`config.mk`:
```
export PLATFORM = asap7
export DESIGN_NAME = ps2_keyboard_display
export DESIGN_NICKNAME = d
export VERILOG_FILES = /design/src/rtl/ps2_keyboard_display.sv
export SDC_FILE = /design/constraint.sdc
export NUM_CORES = 1
export LEC_CHECK = 0
export BUFFER_PORTS_ARGS = -buffer_cell BUFx2_ASAP7_75t_R
export CAP_MARGIN = 20
export CORE_UTILIZATION = 55
export CORNER = TC
export DETAILED_ROUTE_END_ITERATION = 16
export GPL_ROUTABILITY_DRIVEN = 1
export PLACE_DENSITY = 0.74
export RECOVER_POWER = 100
export SYNTH_ARGS = -nofsm -noshare
export SYNTH_HDL_FRONTEND = slang
export SYNTH_SLANG_ARGS = --single-unit
```
`constraint.sdc`:
```
# times in ps, capacitances in fF
create_clock -name clk -period 755 [get_ports clk]
set_clock_uncertainty 15 [all_clocks]
set_input_delay 188.75 -clock clk [delete_from_list [all_inputs] [get_ports clk]]
set_output_delay 188.75 -clock clk [all_outputs]
set_load 1 [all_outputs]
```
`src/rtl/ps2_keyboard_display.sv`:
```
// ps2_keyboard_display
//   Receives PS/2 keyboard frames from the raw connector lines and oversamples
//   them in the system clock domain. Numeric-key make codes (0-9) are decoded
//   and shown on one active-low 7-segment digit. Break sequences (F0 xx) are
//   recognised, so key releases do not change the digit.
// Ports
//   clk         : system clock; all logic runs on its rising edge
//   reset       : synchronous, active-high
//   keyb_clk    : raw PS/2 clock (asynchronous, idles high)
//   keyb_data   : raw PS/2 data (asynchronous, idles high)
//   hex_display : segment drive, active-low, bit0=a .. bit6=g
module ps2_keyboard_display #(
  parameter int TIMEOUT_CYCLES = 50000
) (
  input  logic       clk,
  input  logic       reset,
  input  logic       keyb_clk,
  input  logic       keyb_data,
  output logic [6:0] hex_display
);

  localparam int TW = $clog2(TIMEOUT_CYCLES + 1);

  typedef enum logic [1:0] {S_IDLE, S_DATA, S_PARITY, S_STOP} state_t;

  state_t      r_state, w_state_next;
  logic        r_kc_s1, r_kc_s2, r_kc_prev;
  logic        r_kd_s1, r_kd_s2;
  logic        w_fall;
  logic [7:0]  r_shift;
  logic [2:0]  r_bit_cnt;
  logic        r_parity;
  logic [TW-1:0] r_to_cnt;
  logic        w_timeout;
  logic        w_frame_ok;
  logic [7:0]  scan_code;
  logic [3:0]  number;
  logic        r_break_pending;
  logic        w_digit_valid;
  logic [3:0]  w_digit;

  // Synchronizers park at 1 so reset never fabricates a falling edge.
  always_ff @(posedge clk) begin
    if (reset) begin
      r_kc_s1   <= 1'b1;
      r_kc_s2   <= 1'b1;
      r_kc_prev <= 1'b1;
      r_kd_s1   <= 1'b1;
      r_kd_s2   <= 1'b1;
    end else begin
      r_kc_s1   <= keyb_clk;
      r_kc_s2   <= r_kc_s1;
      r_kc_prev <= r_kc_s2;
      r_kd_s1   <= keyb_data;
      r_kd_s2   <= r_kd_s1;
    end
  end

  // Data is taken from the same stage as the current clock sample, so the bit
  // acted on is aligned with the edge being detected.
  assign w_fall    = r_kc_prev & ~r_kc_s2;
  assign w_timeout = (r_to_cnt == TW'(TIMEOUT_CYCLES));

  always_ff @(posedge clk) begin
    if (reset) r_state <= S_IDLE;
    else       r_state <= w_state_next;
  end

  always_comb begin
    w_state_next = r_state;
    case (r_state)
      S_IDLE:   if (w_fall && !r_kd_s2) w_state_next = S_DATA;
      S_DATA:   if (w_fall && r_bit_cnt == 3'd7) w_state_next = S_PARITY;
      S_PARITY: if (w_fall) w_state_next = S_STOP;
      S_STOP:   if (w_fall) w_state_next = S_IDLE;
      default:  w_state_next = S_IDLE;
    endcase
    // An edge arriving in the same cycle keeps the frame alive.
    if (r_state != S_IDLE && !w_fall && w_timeout) w_state_next = S_IDLE;
  end

  always_ff @(posedge clk) begin
    if (reset) begin
      r_shift   <= 8'h00;
      r_bit_cnt <= 3'd0;
      r_parity  <= 1'b0;
      r_to_cnt  <= '0;
    end else begin
      if (r_state == S_IDLE || w_fall || w_timeout) r_to_cnt <= '0;
      else                                          r_to_cnt <= r_to_cnt + TW'(1);
      if (w_fall) begin
        case (r_state)
          S_IDLE: r_bit_cnt <= 3'd0;
          S_DATA: begin
            r_shift   <= {r_kd_s2, r_shift[7:1]};
            r_bit_cnt <= r_bit_cnt + 3'd1;
          end
          S_PARITY: r_parity <= r_kd_s2;
          default: ;
        endcase
      end
    end
  end

  assign w_frame_ok = (r_state == S_STOP) && w_fall && r_kd_s2 && (^{r_shift, r_parity});

  always_comb begin
    w_digit_valid = 1'b1;
    w_digit       = 4'd0;
    case (r_shift)
      8'h45: w_digit = 4'd0;
      8'h16: w_digit = 4'd1;
      8'h1E: w_digit = 4'd2;
      8'h26: w_digit = 4'd3;
      8'h25: w_digit = 4'd4;
      8'h2E: w_digit = 4'd5;
      8'h36: w_digit = 4'd6;
      8'h3D: w_digit = 4'd7;
      8'h3E: w_digit = 4'd8;
      8'h46: w_digit = 4'd9;
      default: w_digit_valid = 1'b0;
    endcase
  end

  // The byte after F0 is the released key: record it, but leave the digit.
  always_ff @(posedge clk) begin
    if (reset) begin
      scan_code       <= 8'h00;
      number          <= 4'd0;
      r_break_pending <= 1'b0;
    end else if (w_frame_ok) begin
      scan_code <= r_shift;
      if (r_break_pending)      r_break_pending <= 1'b0;
      else if (r_shift == 8'hF0) r_break_pending <= 1'b1;
      else if (w_digit_valid)    number <= w_digit;
    end
  end

  always_comb begin
    hex_display = 7'b1111111;
    case (number)
      4'd0: hex_display = 7'b1000000;
      4'd1: hex_display = 7'b1111001;
      4'd2: hex_display = 7'b0100100;
      4'd3: hex_display = 7'b0110000;
      4'd4: hex_display = 7'b0011001;
      4'd5: hex_display = 7'b0010010;
      4'd6: hex_display = 7'b0000010;
      4'd7: hex_display = 7'b1111000;
      4'd8: hex_display = 7'b0000000;
      4'd9: hex_display = 7'b0010000;
      default: hex_display = 7'b1111111;
    endcase
  end

endmodule

```
==> impl_results.md, run 1 <==
- Max Slew Vio Count: 0
- Vias: ~2200
- Largest net degree at the start of global routing: 17
- Gp weighted congestion: 0.5317
- Period utilisation layout: between 60% and 70%
- Setup repair bufs after CTS: 0
- Peak supply drop: 1216 µV
- Worst Setup End Kind: flip-flop
- Worst hold path class: flip-flop to flip-flop
- Synth warnings: 1
- NumNets Final: 276
- Pwr Total: 123.1 µW
- Layout area overhead: 8.125%
- CTS max path bufs: 2
- H-tree Lvls: 2
- CTS tree: done
- Global-route wire length before repair: 894 µm
- Worst-path cell with the longest stage delay: DFFHQNx1
- Worst-Skew Late Latency: 57 ps
- Tmin final: 461.6 ps
- Die Height: roughly 9.8 µm
- CTS Buf Count: 5
- Die area: 96.24 µm²
- Relative slew slack: 62.24%
- Sink Count: between 40 and 50
- PwrDens: 3392 nW/µm²
- # diodes: 0
- Gates resized, CTS repair: 0
- Root buffer cell: BUFx2
- Total Neg Setup Slack: 0 ps
- Synthesized flop and latch total: 47
- Vias in the first global route: 2080
- Cell mode on critical path: XNOR2x1
- Status: completed
- FMAX: 2.166 GHz
- Cells after synthesis: 262
- Initial DRT Pass Iterations: 4
- Top-area cell type share of the netlist area: 40.85%
- Max incr delay on CP: approximately 85 ps
- Startpoint Class: flip-flop
- Synthesized area: roughly 34 µm²
- Final instance area: 36.28 µm²
- GRT Total Usage: 7.147%
- DP HPWL: 389.4 µm
- Vias per cell: 6.748
- Worst Path Arrival: approximately 500 ps
- Seq/Total Area, Yosys: 40.85%
- DIE WIDTH: about 9.8 µm
- Share of cells above drive strength 1: 24.54%
- Row Count: 28
- Slew of the pin with the lowest slew margin: between 100 and 150 ps
- Num ports: 11
- Initial Util: 57.07%
- Final cell count without fillers: roughly 330
- Post-Syn Nets: 266
- DRT iter0 DRCs: 19
- Final setup vio count: 0
- Register clock-pin slew on the reported worst setup and hold paths: 45 ps
- Detail-routed net length per standard cell: between 1.5 and 2 µm
- DP Area: 35.33 µm²
- Hold Fails Final Rpt: 0
- CTS Hold Bufs: 0
- Distinct cells, synth: 30
- Max-Cap Viols: 0
- Placed insts: 321
- LEAKAGE: 0.03491 µW
- RSZ-0062 raised after global routing: no
- Post-Route WL: around 530 µm
- Worst path cell trace: XNOR2x2, XNOR2x1, XNOR2x1, XNOR2x1, OR4x1, OA21x2, OR3x1, INVx3, AND3x1, AO21x1, AO21x1
- Core area: ~59 µm²
- Area contributors post-synth: DFFHQNx1 (41%), AND3x1 (5.7%), NAND2x1 (5.7%)
- DRT antenna net count: 0
- Cell accounting for the most synthesized area: DFFHQNx1
- Grt total ovfl: 0
- Final core utilization: between 60% and 70%
- Buffers on Ports: 10
- Crit Path Class: flip-flop to flip-flop
- Worst Path Required: 787 ps
- Crit-path max FO: 8
- Syn avg cell area: roughly 0.13 µm²
- Drc violations: 0
## worst paths after layout
kind | from | endpoint | slack, ps | cells after the start
setup / recovery | r_shift[3] | hex_display[3] | 293 | 11
hold / removal | r_kd_s1 | r_kd_s2 | 30 | 1
setup reg to reg | r_shift[3] | hex_display[3] | 293 | 11
hold reg to reg | r_kd_s1 | r_kd_s2 | 30 | 1
## per-stage QoR
step	setup WS (ps)	hold WS (ps)
floorplan	321.2	30.68
global placement	303.0	31.68
detailed placement	300.1	31.48
CTS	299.0	30.17
global route	282.0	31.46
finish	293.4	29.94
## critical path, delay by kind of cell, from the launching register on
| family | cells | cell delay, ps |
|---|---|---|
| XOR/XNOR | 4 | 122 |
| buffers and inverters | 1 | 19 |
| AO/OA/AOI/OAI | 3 | 72 |
| flip-flops | 1 | 85 |
| AND/OR/NAND/NOR | 3 | 135 |
## cell families (layout without fill, tap and decap cells)
family	count (synthesis)	after routing	synth area share [%]
AND/OR/NAND/NOR	100	100	27.16
AO/OA/AOI/OAI	60	60	19.43
XOR/XNOR	12	12	5.954
flip-flops	47	47	40.85
buffers and inverters	43	54	6.606
## cell usage after synthesis
master and count:
AO32x1 2, OAI21x1 9, AOI21x1 2, AOI22x1 1
AND2x2 12, AOI211x1 2, OR5x1 2, OA211x2 11
AO21x1 19, AND3x1 22, AND4x1 8, BUFx2 6
AND3x2 1, OA21x2 11, XNOR2x1 5, OR3x1 12
INVx2 2, NAND2x1 22, NOR2x1 7, OR4x2 1
XNOR2x2 4, BUFx6f 1, OR2x2 6, INVx1 33
XOR2x2 3, OR4x1 4, AND5x1 3, DFFHQNx1 47
AO221x1 3, INVx3 1
## cell usage in the layout (no fill, tap or decap)
| master | synthesis | layout |
|---|---|---|
| AOI21x1 | 2 | 2 |
| AO21x1 | 19 | 19 |
| DFFHQNx1 | 47 | 47 |
| OR2x2 | 6 | 6 |
| OR3x1 | 12 | 12 |
| AO32x1 | 2 | 2 |
| NOR2x1 | 7 | 7 |
| OR5x1 | 2 | 2 |
| AND3x2 | 1 | 1 |
| AO221x1 | 3 | 3 |
| INVx3 | 1 | 1 |
| XNOR2x2 | 4 | 4 |
| INVx1 | 33 | 35 |
| AOI211x1 | 2 | 2 |
| OAI21x1 | 9 | 9 |
| OA21x2 | 11 | 11 |
| INVx6 | 0 | 1 |
| AOI22x1 | 1 | 1 |
| XOR2x2 | 3 | 3 |
| AND5x1 | 3 | 3 |
| AND2x2 | 12 | 12 |
| BUFx24 | 0 | 1 |
| OA211x2 | 11 | 11 |
| NAND2x1 | 22 | 22 |
| BUFx2 | 6 | 16 |
| OR4x1 | 4 | 5 |
| AND3x1 | 22 | 22 |
| XNOR2x1 | 5 | 5 |
| AND4x1 | 8 | 8 |
## area by class of cell
class                   count  area, µm²
clock buffers               7     0.8748
clock inverters             1     0.1166
fillers                   308      22.51
inverters                  36      1.604
multi-input cells         172      17.61
flip-flops and latches     47      13.71
well taps                  56      1.633
repair buffers             10     0.7290
## sequential cells by signal, indices dropped and copies added, names as in the netlist
name / flops
r_to_cnt: 16
r_shift: 8
hex_display: 7
number: 4
r_bit_cnt: 3
r_state: 2
r_break_pending: 1
r_kc_prev: 1
r_kc_s1: 1
r_kc_s2: 1
r_kd_s1: 1
r_kd_s2: 1
r_parity: 1
## power by group
group | internal [µW] | switching (µW) | leakage, µW
sequential | 73.2 | 0.364 | 0.0103
clock | 22.1 | 25.0 | 0.00128
combinational | 0.918 | 1.37 | 0.0234
total | 96.3 | 26.8 | 0.0349
## routing by layer
layer / up-vias / global-route usage (%) / wire length [µm]
M1: 913 / - / -
M2: 1172 / 16.19 / 216
M3: 113 / 13.74 / 251
M4: 22 / 2.807 / 49
M5: 0 / 2.052 / 12
M6: 0 / 0 / 0
M7: - / 0 / 0
Note: power is estimated with default switching activity, not from simulation.
==> run 2, diff against run 1 <==
- ABC_AREA: not set -> 1
- PLACE_DENSITY: 0.74 -> 0.77
- clock period: 755 -> 375 ps (I/O delays scaled with it)
==> impl_results.md, run 2 <==
- Detail-routed net length per standard cell: 1.358 µm
- Sink Count: 47
- M4 Use GR: 1.875%
- DP HPWL: 477.5 µm
- Pwr Total: 251.7 µW
- M3 usage: roughly 15%
- Layout area overhead: 17.78%
- Initial Util: approximately 57%
- Hold depth: 1
- Failing checks: negative setup slack
- GRT Total Usage: between 7 and 8%
- PwrDens: about 5200 nW/µm²
- Num ports: 11
- Power share of the clock group: 38.4%
- Most frequent cells in the layout: INVx1 (49), NAND2x1 (46), DFFHQNx1 (46), NOR2x1 (37), BUFx3 (35)
- DRT antenna net count: 0
- Grt total ovfl: 0
- Core area: 71.86 µm²
- Gp weighted congestion: 0.5266
- Worst path depth: 13
- Crit-path max FO: 4
- Sequential share of power: between 50% and 60%
- Worst Setup End Kind: flip-flop
- Worst Path Buf+Inv: 3
- Vias: 2752
- Synthesized area: 41.09 µm²
- Hold Fails Final Rpt: 0
- Switching part of the total: 23.04%
- Final core utilization: 67.34%
- Seq/Total Area, Yosys: 33.36%
- Final WS setup: -10.42 ps
- Max incr delay on CP: 66 ps
- Vias in the first global route: between 2000 and 3000
- Worst-Skew Late Latency: 59 ps
- DIE WIDTH: between 10 and 15 µm
- Top-area cell type share of the netlist area: 33.36%
- XOR/XNOR share of the synthesized area: between 4 and 5%
- Peak supply drop: 1860 µV
- Worst Path Arrival: slightly above 400 ps
- DRT iter0 DRCs: 44
- Max reg flops: 16
- Register clock-pin slew on the reported worst setup and hold paths: between 40 and 50 ps
- Area contributors post-synth: DFFHQNx1 (33%), NAND2x1 (10%), NOR2x1 (8.1%)
- Vias per cell: 6.075
- NumNets Final: between 300 and 400
- Gr busiest metal: M2
- Cells after synthesis: 337
- Die Height: 10.64 µm
- Max Slew Vio Count: 0
- Top-count cell post-synth: INVx1
- Adder-cell area share of the yosys netlist: 0%
- CTS max path bufs: 2
- Max-Cap Viols: 0
- Async SR Flop Fraction: 0%
- CTS tree: done
- Drc violations: 0
- Relative slew slack: about two thirds
- Synth warnings: 1
- Combinational family with the most area after synthesis: simple AND/OR/NAND/NOR gates
- Largest net degree at the start of global routing: 19
- Worst Path Required: a little over 400 ps
- Worst-path cell with the longest stage delay: DFFHQNx1
- Slew of the pin with the lowest slew margin: 107.8 ps
- Root buffer cell: BUFx2
- RSZ-0062 raised after global routing: yes
- Tmin final: 385.4 ps
- Crit Path Class: flip-flop to flip-flop
- M2 Usage GRT: 16.84%
- CTS Buf Count: 5
- Most common cell after layout, fill and taps aside: INVx1
- Syn avg cell area: 0.1219 µm²
- Post-Syn Nets: 341
- Die area: 113.3 µm²
- Period utilisation layout: 102.8%
- LEAKAGE: 0.05352 µW
- Startpoint Class: flip-flop
- Int Pwr: between 150 and 200 µW
- Sw power: 57.97 µW
- Final setup vio count: 7
- Post-Route WL: 615 µm
- Ys flop type: DFFHQNx1
- Distinct cells, synth: 35
- Fillcell total: 351
- Status: complete, but fails checks
- Initial DRT Pass Iterations: 2
- Share of cells above drive strength 1: between 30% and 40%
- Delay-heaviest family, CP: simple AND/OR/NAND/NOR gates
- Commonest cells post-synth: INVx1 (50), DFFHQNx1 (47), NAND2x1 (47)
- FMAX: approximately 2.6 GHz
- H-tree Lvls: 2
- Comb pwr share: 2.8%
- # diodes: 0
- Worst path cell trace: BUFx3, XNOR2x2, NAND2x1, AOI21x1, NOR2x1, NAND2x1, NAND2x2, BUFx6f, NOR3x2, OAI21x1, INVx2, OR3x1, NAND2x2
- Cell accounting for the most synthesized area: DFFHQNx1
- Global-route wire length before repair: 1089 µm
- Row Count: 31
- Buffers on Ports: 10
- Largest Register: r_to_cnt
- Compound-gate portion of the synthesized area: about 16%
- Reg2reg path depth: 13
- Worst hold path class: flip-flop to flip-flop
- Simple-Gate Fraction of Synth Area: 35.20%
- Synthesized flop and latch total: 47
[run 2: changes by cell type in the layout (fill, tap and decap cells not counted), sizes merged, moves of 6 or more]
cell   before  now
OR3        12    5
BUF        17   64
INV        37   61
OAI21       9   19
AND4        8    2
NOR2        7   44
AO21       19    7
AOI21       2    9
NAND2      22   54
[run 2: area by class of cell]
cell class	count	area, µm²	area share [%]
clock inverter	2	0.3937	0.8135
sequential	47	13.72	28.35
inverter	60	2.931	6.056
tap	62	1.808	3.736
timing repair buffer	58	5.540	11.45
multi-input combinational	218	23.20	47.94
clock buffer	6	0.8019	1.657
[run 2: metal layers]
metal,vias up,routed length (µm),part of all wire [%]
M1,1163,-,-
M2,1480,258,42
M3,98,313,51
M4,11,33,5.4
M5,0,10,1.6
M6,0,0,0
M7,-,0,0
[run 2: worst paths after layout]
check	slack [ps]	from	end
setup / recovery	-10	r_shift[3]	hex_display[2]
hold / removal	24	r_kc_s1	r_kc_s2
setup reg to reg	-10	r_shift[3]	hex_display[2]
hold reg to reg	24	r_kc_s1	r_kc_s2
[run 2: power groups by stage]
stage	Sequential [µW]	Combinational (µW)	Clock [µW]
6_report	148	6.93	96.6
3_5_place_dp	155	7.05	0
4_1_cts	148	7.10	96.9
5_1_grt	148	7.30	101
2_1_floorplan	155	5.30	0
3_3_place_gp	155	6.97	0
[run 2: logic make-up (layout without fill, tap and decap cells)]
logic type,after synthesis,in the layout
xor+xnor,11,11
flops,47,47
compound gates,59,59
simple gates,148,148
buf+inv,72,126
[run 2: repair_timing]
| action | in CTS | in global routing |
|---|---|---|
| hold buffers | 0 | 0 |
| setup buffers | 6 | 1 |
| pin swaps | 14 | 7 |
| resized for setup | 5 | 1 |
| endpoints found under the setup margin | 7 | 7 |
[run 2: metrics by stage]
stage	TNS [ps]	instance area, µm²	setup WS (ps)	hold slack (ps)	cells
after floorplan	-4.005	41.10	-1.040	30.68	337
after global placement	-13.37	46.12	-4.827	31.36	438
after detailed placement	-86.13	46.12	-13.55	31.77	438
after CTS	-46.14	48.27	-7.307	24.54	452
after global routing	-149.4	48.39	-23.28	24.57	453
final	-51.68	48.39	-10.42	24.01	453
[run 2: worst reg2reg max path: stages (launching register included)]
cell and delay (ps):
DFFHQNx1 66, BUFx3 25, XNOR2x2 43, NAND2x1 17, AOI21x1 12, NOR2x1 19
NAND2x1 21, NAND2x2 24, BUFx6f 25, NOR3x2 12, OAI21x1 27, INVx2 17
OR3x1 36, NAND2x2 15
==> run 3, diff against run 2 <==
- PLACE_DENSITY: 0.77 -> 0.74
- clock period: 375 -> 470 ps (I/O delays scaled with it)
==> impl_results.md, run 3 (same netlist as run 2, synthesis figures left out) <==
- Status: completed
- Hold path startpoint: r_kd_s1
- Detail-routed net length per standard cell: 1.335 µm
- Die area: between 100 and 150 µm²
- Max reg flops: 16
- CTS max path bufs: 2
- CTS Buf Count: 5
- Total Neg Setup Slack: 0 ps
- DP HPWL: 416.1 µm
- Initial Util: 57.17%
- Crit Path Class: flip-flop to flip-flop
- Period utilisation layout: 94.35%
- Register clock-pin slew on the reported worst setup and hold paths: between 40 and 50 ps
- Worst Setup End Kind: flip-flop
- Core area: between 70 and 80 µm²
- RSZ-0062 raised after global routing: no
- Post-Route WL: 542 µm
- Reg2reg start: r_shift[5]
- Tmin final: 443.5 ps
- Drc violations: 0
- Most common cell after layout, fill and taps aside: INVx1
- Worst Path Arrival: around 470 ps
- Relative slew slack: about two thirds
- Slew of the pin with the lowest slew margin: roughly 110 ps
- Sink Count: 47
- DRT iter0 DRCs: 14
- H-tree Lvls: 2
- GRT Total Usage: between 6 and 7%
- Final instance area: roughly 43 µm²
- Final cell count without fillers: 406
- Die Height: 10.64 µm
- M3 Wirelength: 278 µm
- Gp weighted congestion: 0.5280
- DIE WIDTH: between 10 and 15 µm
- Layout area overhead: 5.076%
- Gates resized, CTS repair: 0
- Row Count: 31
- DRT antenna net count: 0
- CTS Hold Bufs: 0
- Max-Cap Viols: 0
- LEAKAGE: 0.04110 µW
- Worst Path Required: about 500 ps
- Grt total ovfl: 0
- Initial DRT Pass Iterations: 3
- Vias: approximately 2400
- Root buffer cell: BUFx2
- Hold Fails Final Rpt: 0
- Num ports: 11
- Vias per cell: 6.030
- Final setup vio count: 0
- Max Slew Vio Count: 0
- Most frequent cells in the layout: INVx1 (51), NAND2x1 (47), DFFHQNx1 (47), NOR2x1 (39), OAI21x1 (19)
- Worst-Skew Late Latency: ~60 ps
- Crit-path max FO: 8
- Placed insts: roughly 400
- Pwr Total: 200.0 µW
- Largest net degree at the start of global routing: 19
- Setup crit start: r_shift[5]
- M4 wire length: 27 µm
- Startpoint Class: flip-flop
- DP Area: 42.19 µm²
- FMAX: 2.255 GHz
- Hold WS: 23.66 ps
- Wl on M2: 222 µm
- Worst hold path class: flip-flop to flip-flop
- PwrDens: 4633 nW/µm²
- Largest Register: r_to_cnt
- Peak supply drop: 1739 µV
- Share of cells above drive strength 1: 25.00%
- Setup repair bufs after CTS: 0
- NumNets Final: 347
- # diodes: 0
- Buffers on Ports: 10
- CTS tree: done
- Global-route wire length before repair: 958 µm
- Vias in the first global route: 2382
==> run 3: cell types whose count changed in the layout (fill, tap and decap cells not counted), moves of 2 or more <==
| cell | change |
|---|---|
| BUFx3 | -35 |
| BUFx6f | -11 |
| INVx1 | +2 |
| INVx2 | -2 |
| NOR2x1 | +2 |
| NOR2x2 | -2 |
==> run 3: path summary, 6_finish.rpt <==
| kind | endpoint | slack, ps | cells after the start |
|---|---|---|---|
| max reg2reg | hex_display[2] | 27 | 13 |
| min reg2reg | r_kd_s2 | 24 | 1 |
| max | hex_display[2] | 27 | 13 |
| min | r_kd_s2 | 24 | 1 |
==> run 3: final cells by class <==
class,instances,area [µm²]
Fill cell,391,28.69
Tap cell,62,1.808
Timing Repair Buffer,11,0.8019
Sequential cell,47,13.71
Clock inverter,2,0.3937
Inverter,60,2.901
Clock buffer,6,0.8019
Multi-Input combinational cell,218,22.76
==> run 3: worst max-delay path, stage by stage, from the launching register on <==
cell and delay (ps):
DFFHQNx1 103, INVx3 24, NAND2x1 18, NOR2x1 20, OA21x2 27, NOR2x1 21, INVx3 12, OAI21x1 41
NOR2x2 30, NAND2x2 16, NAND3x1 27, INVx4 15, OAI21x1 31, NAND2x1 25
==> run 3: routing by layer <==
| metal | GRT usage (%) | vias up | part of all wire [%] |
|---|---|---|---|
| M3 | 13.58 | 73 | 51 |
| M2 | 13.53 | 1291 | 41 |
| M4 | 1.587 | 13 | 5.0 |
| M6 | 0 | 0 | 0 |
| M7 | 0 | - | 0 |
| M1 | - | 1071 | - |
| M5 | 1.838 | 0 | 2.6 |
==> run 3: metrics by stage <==
step | utilization, % | setup slack [ps]
after global routing | 60.07 | 10.40
after detailed placement | 58.71 | 41.39
after global placement | 58.71 | 47.71
after CTS | 60.38 | 35.90
final | 60.07 | 26.53
after floorplan | - | 87.40
==> run 3: power by group <==
part | switching (µW) | total (µW) | leakage, µW | internal [µW]
sequential | 0.594 | 118 | 0.0103 | 118
combinational | 2.89 | 4.81 | 0.0296 | 1.89
clock | 42.4 | 76.9 | 0.00128 | 34.6
total | 45.9 | 200 | 0.0411 | 154
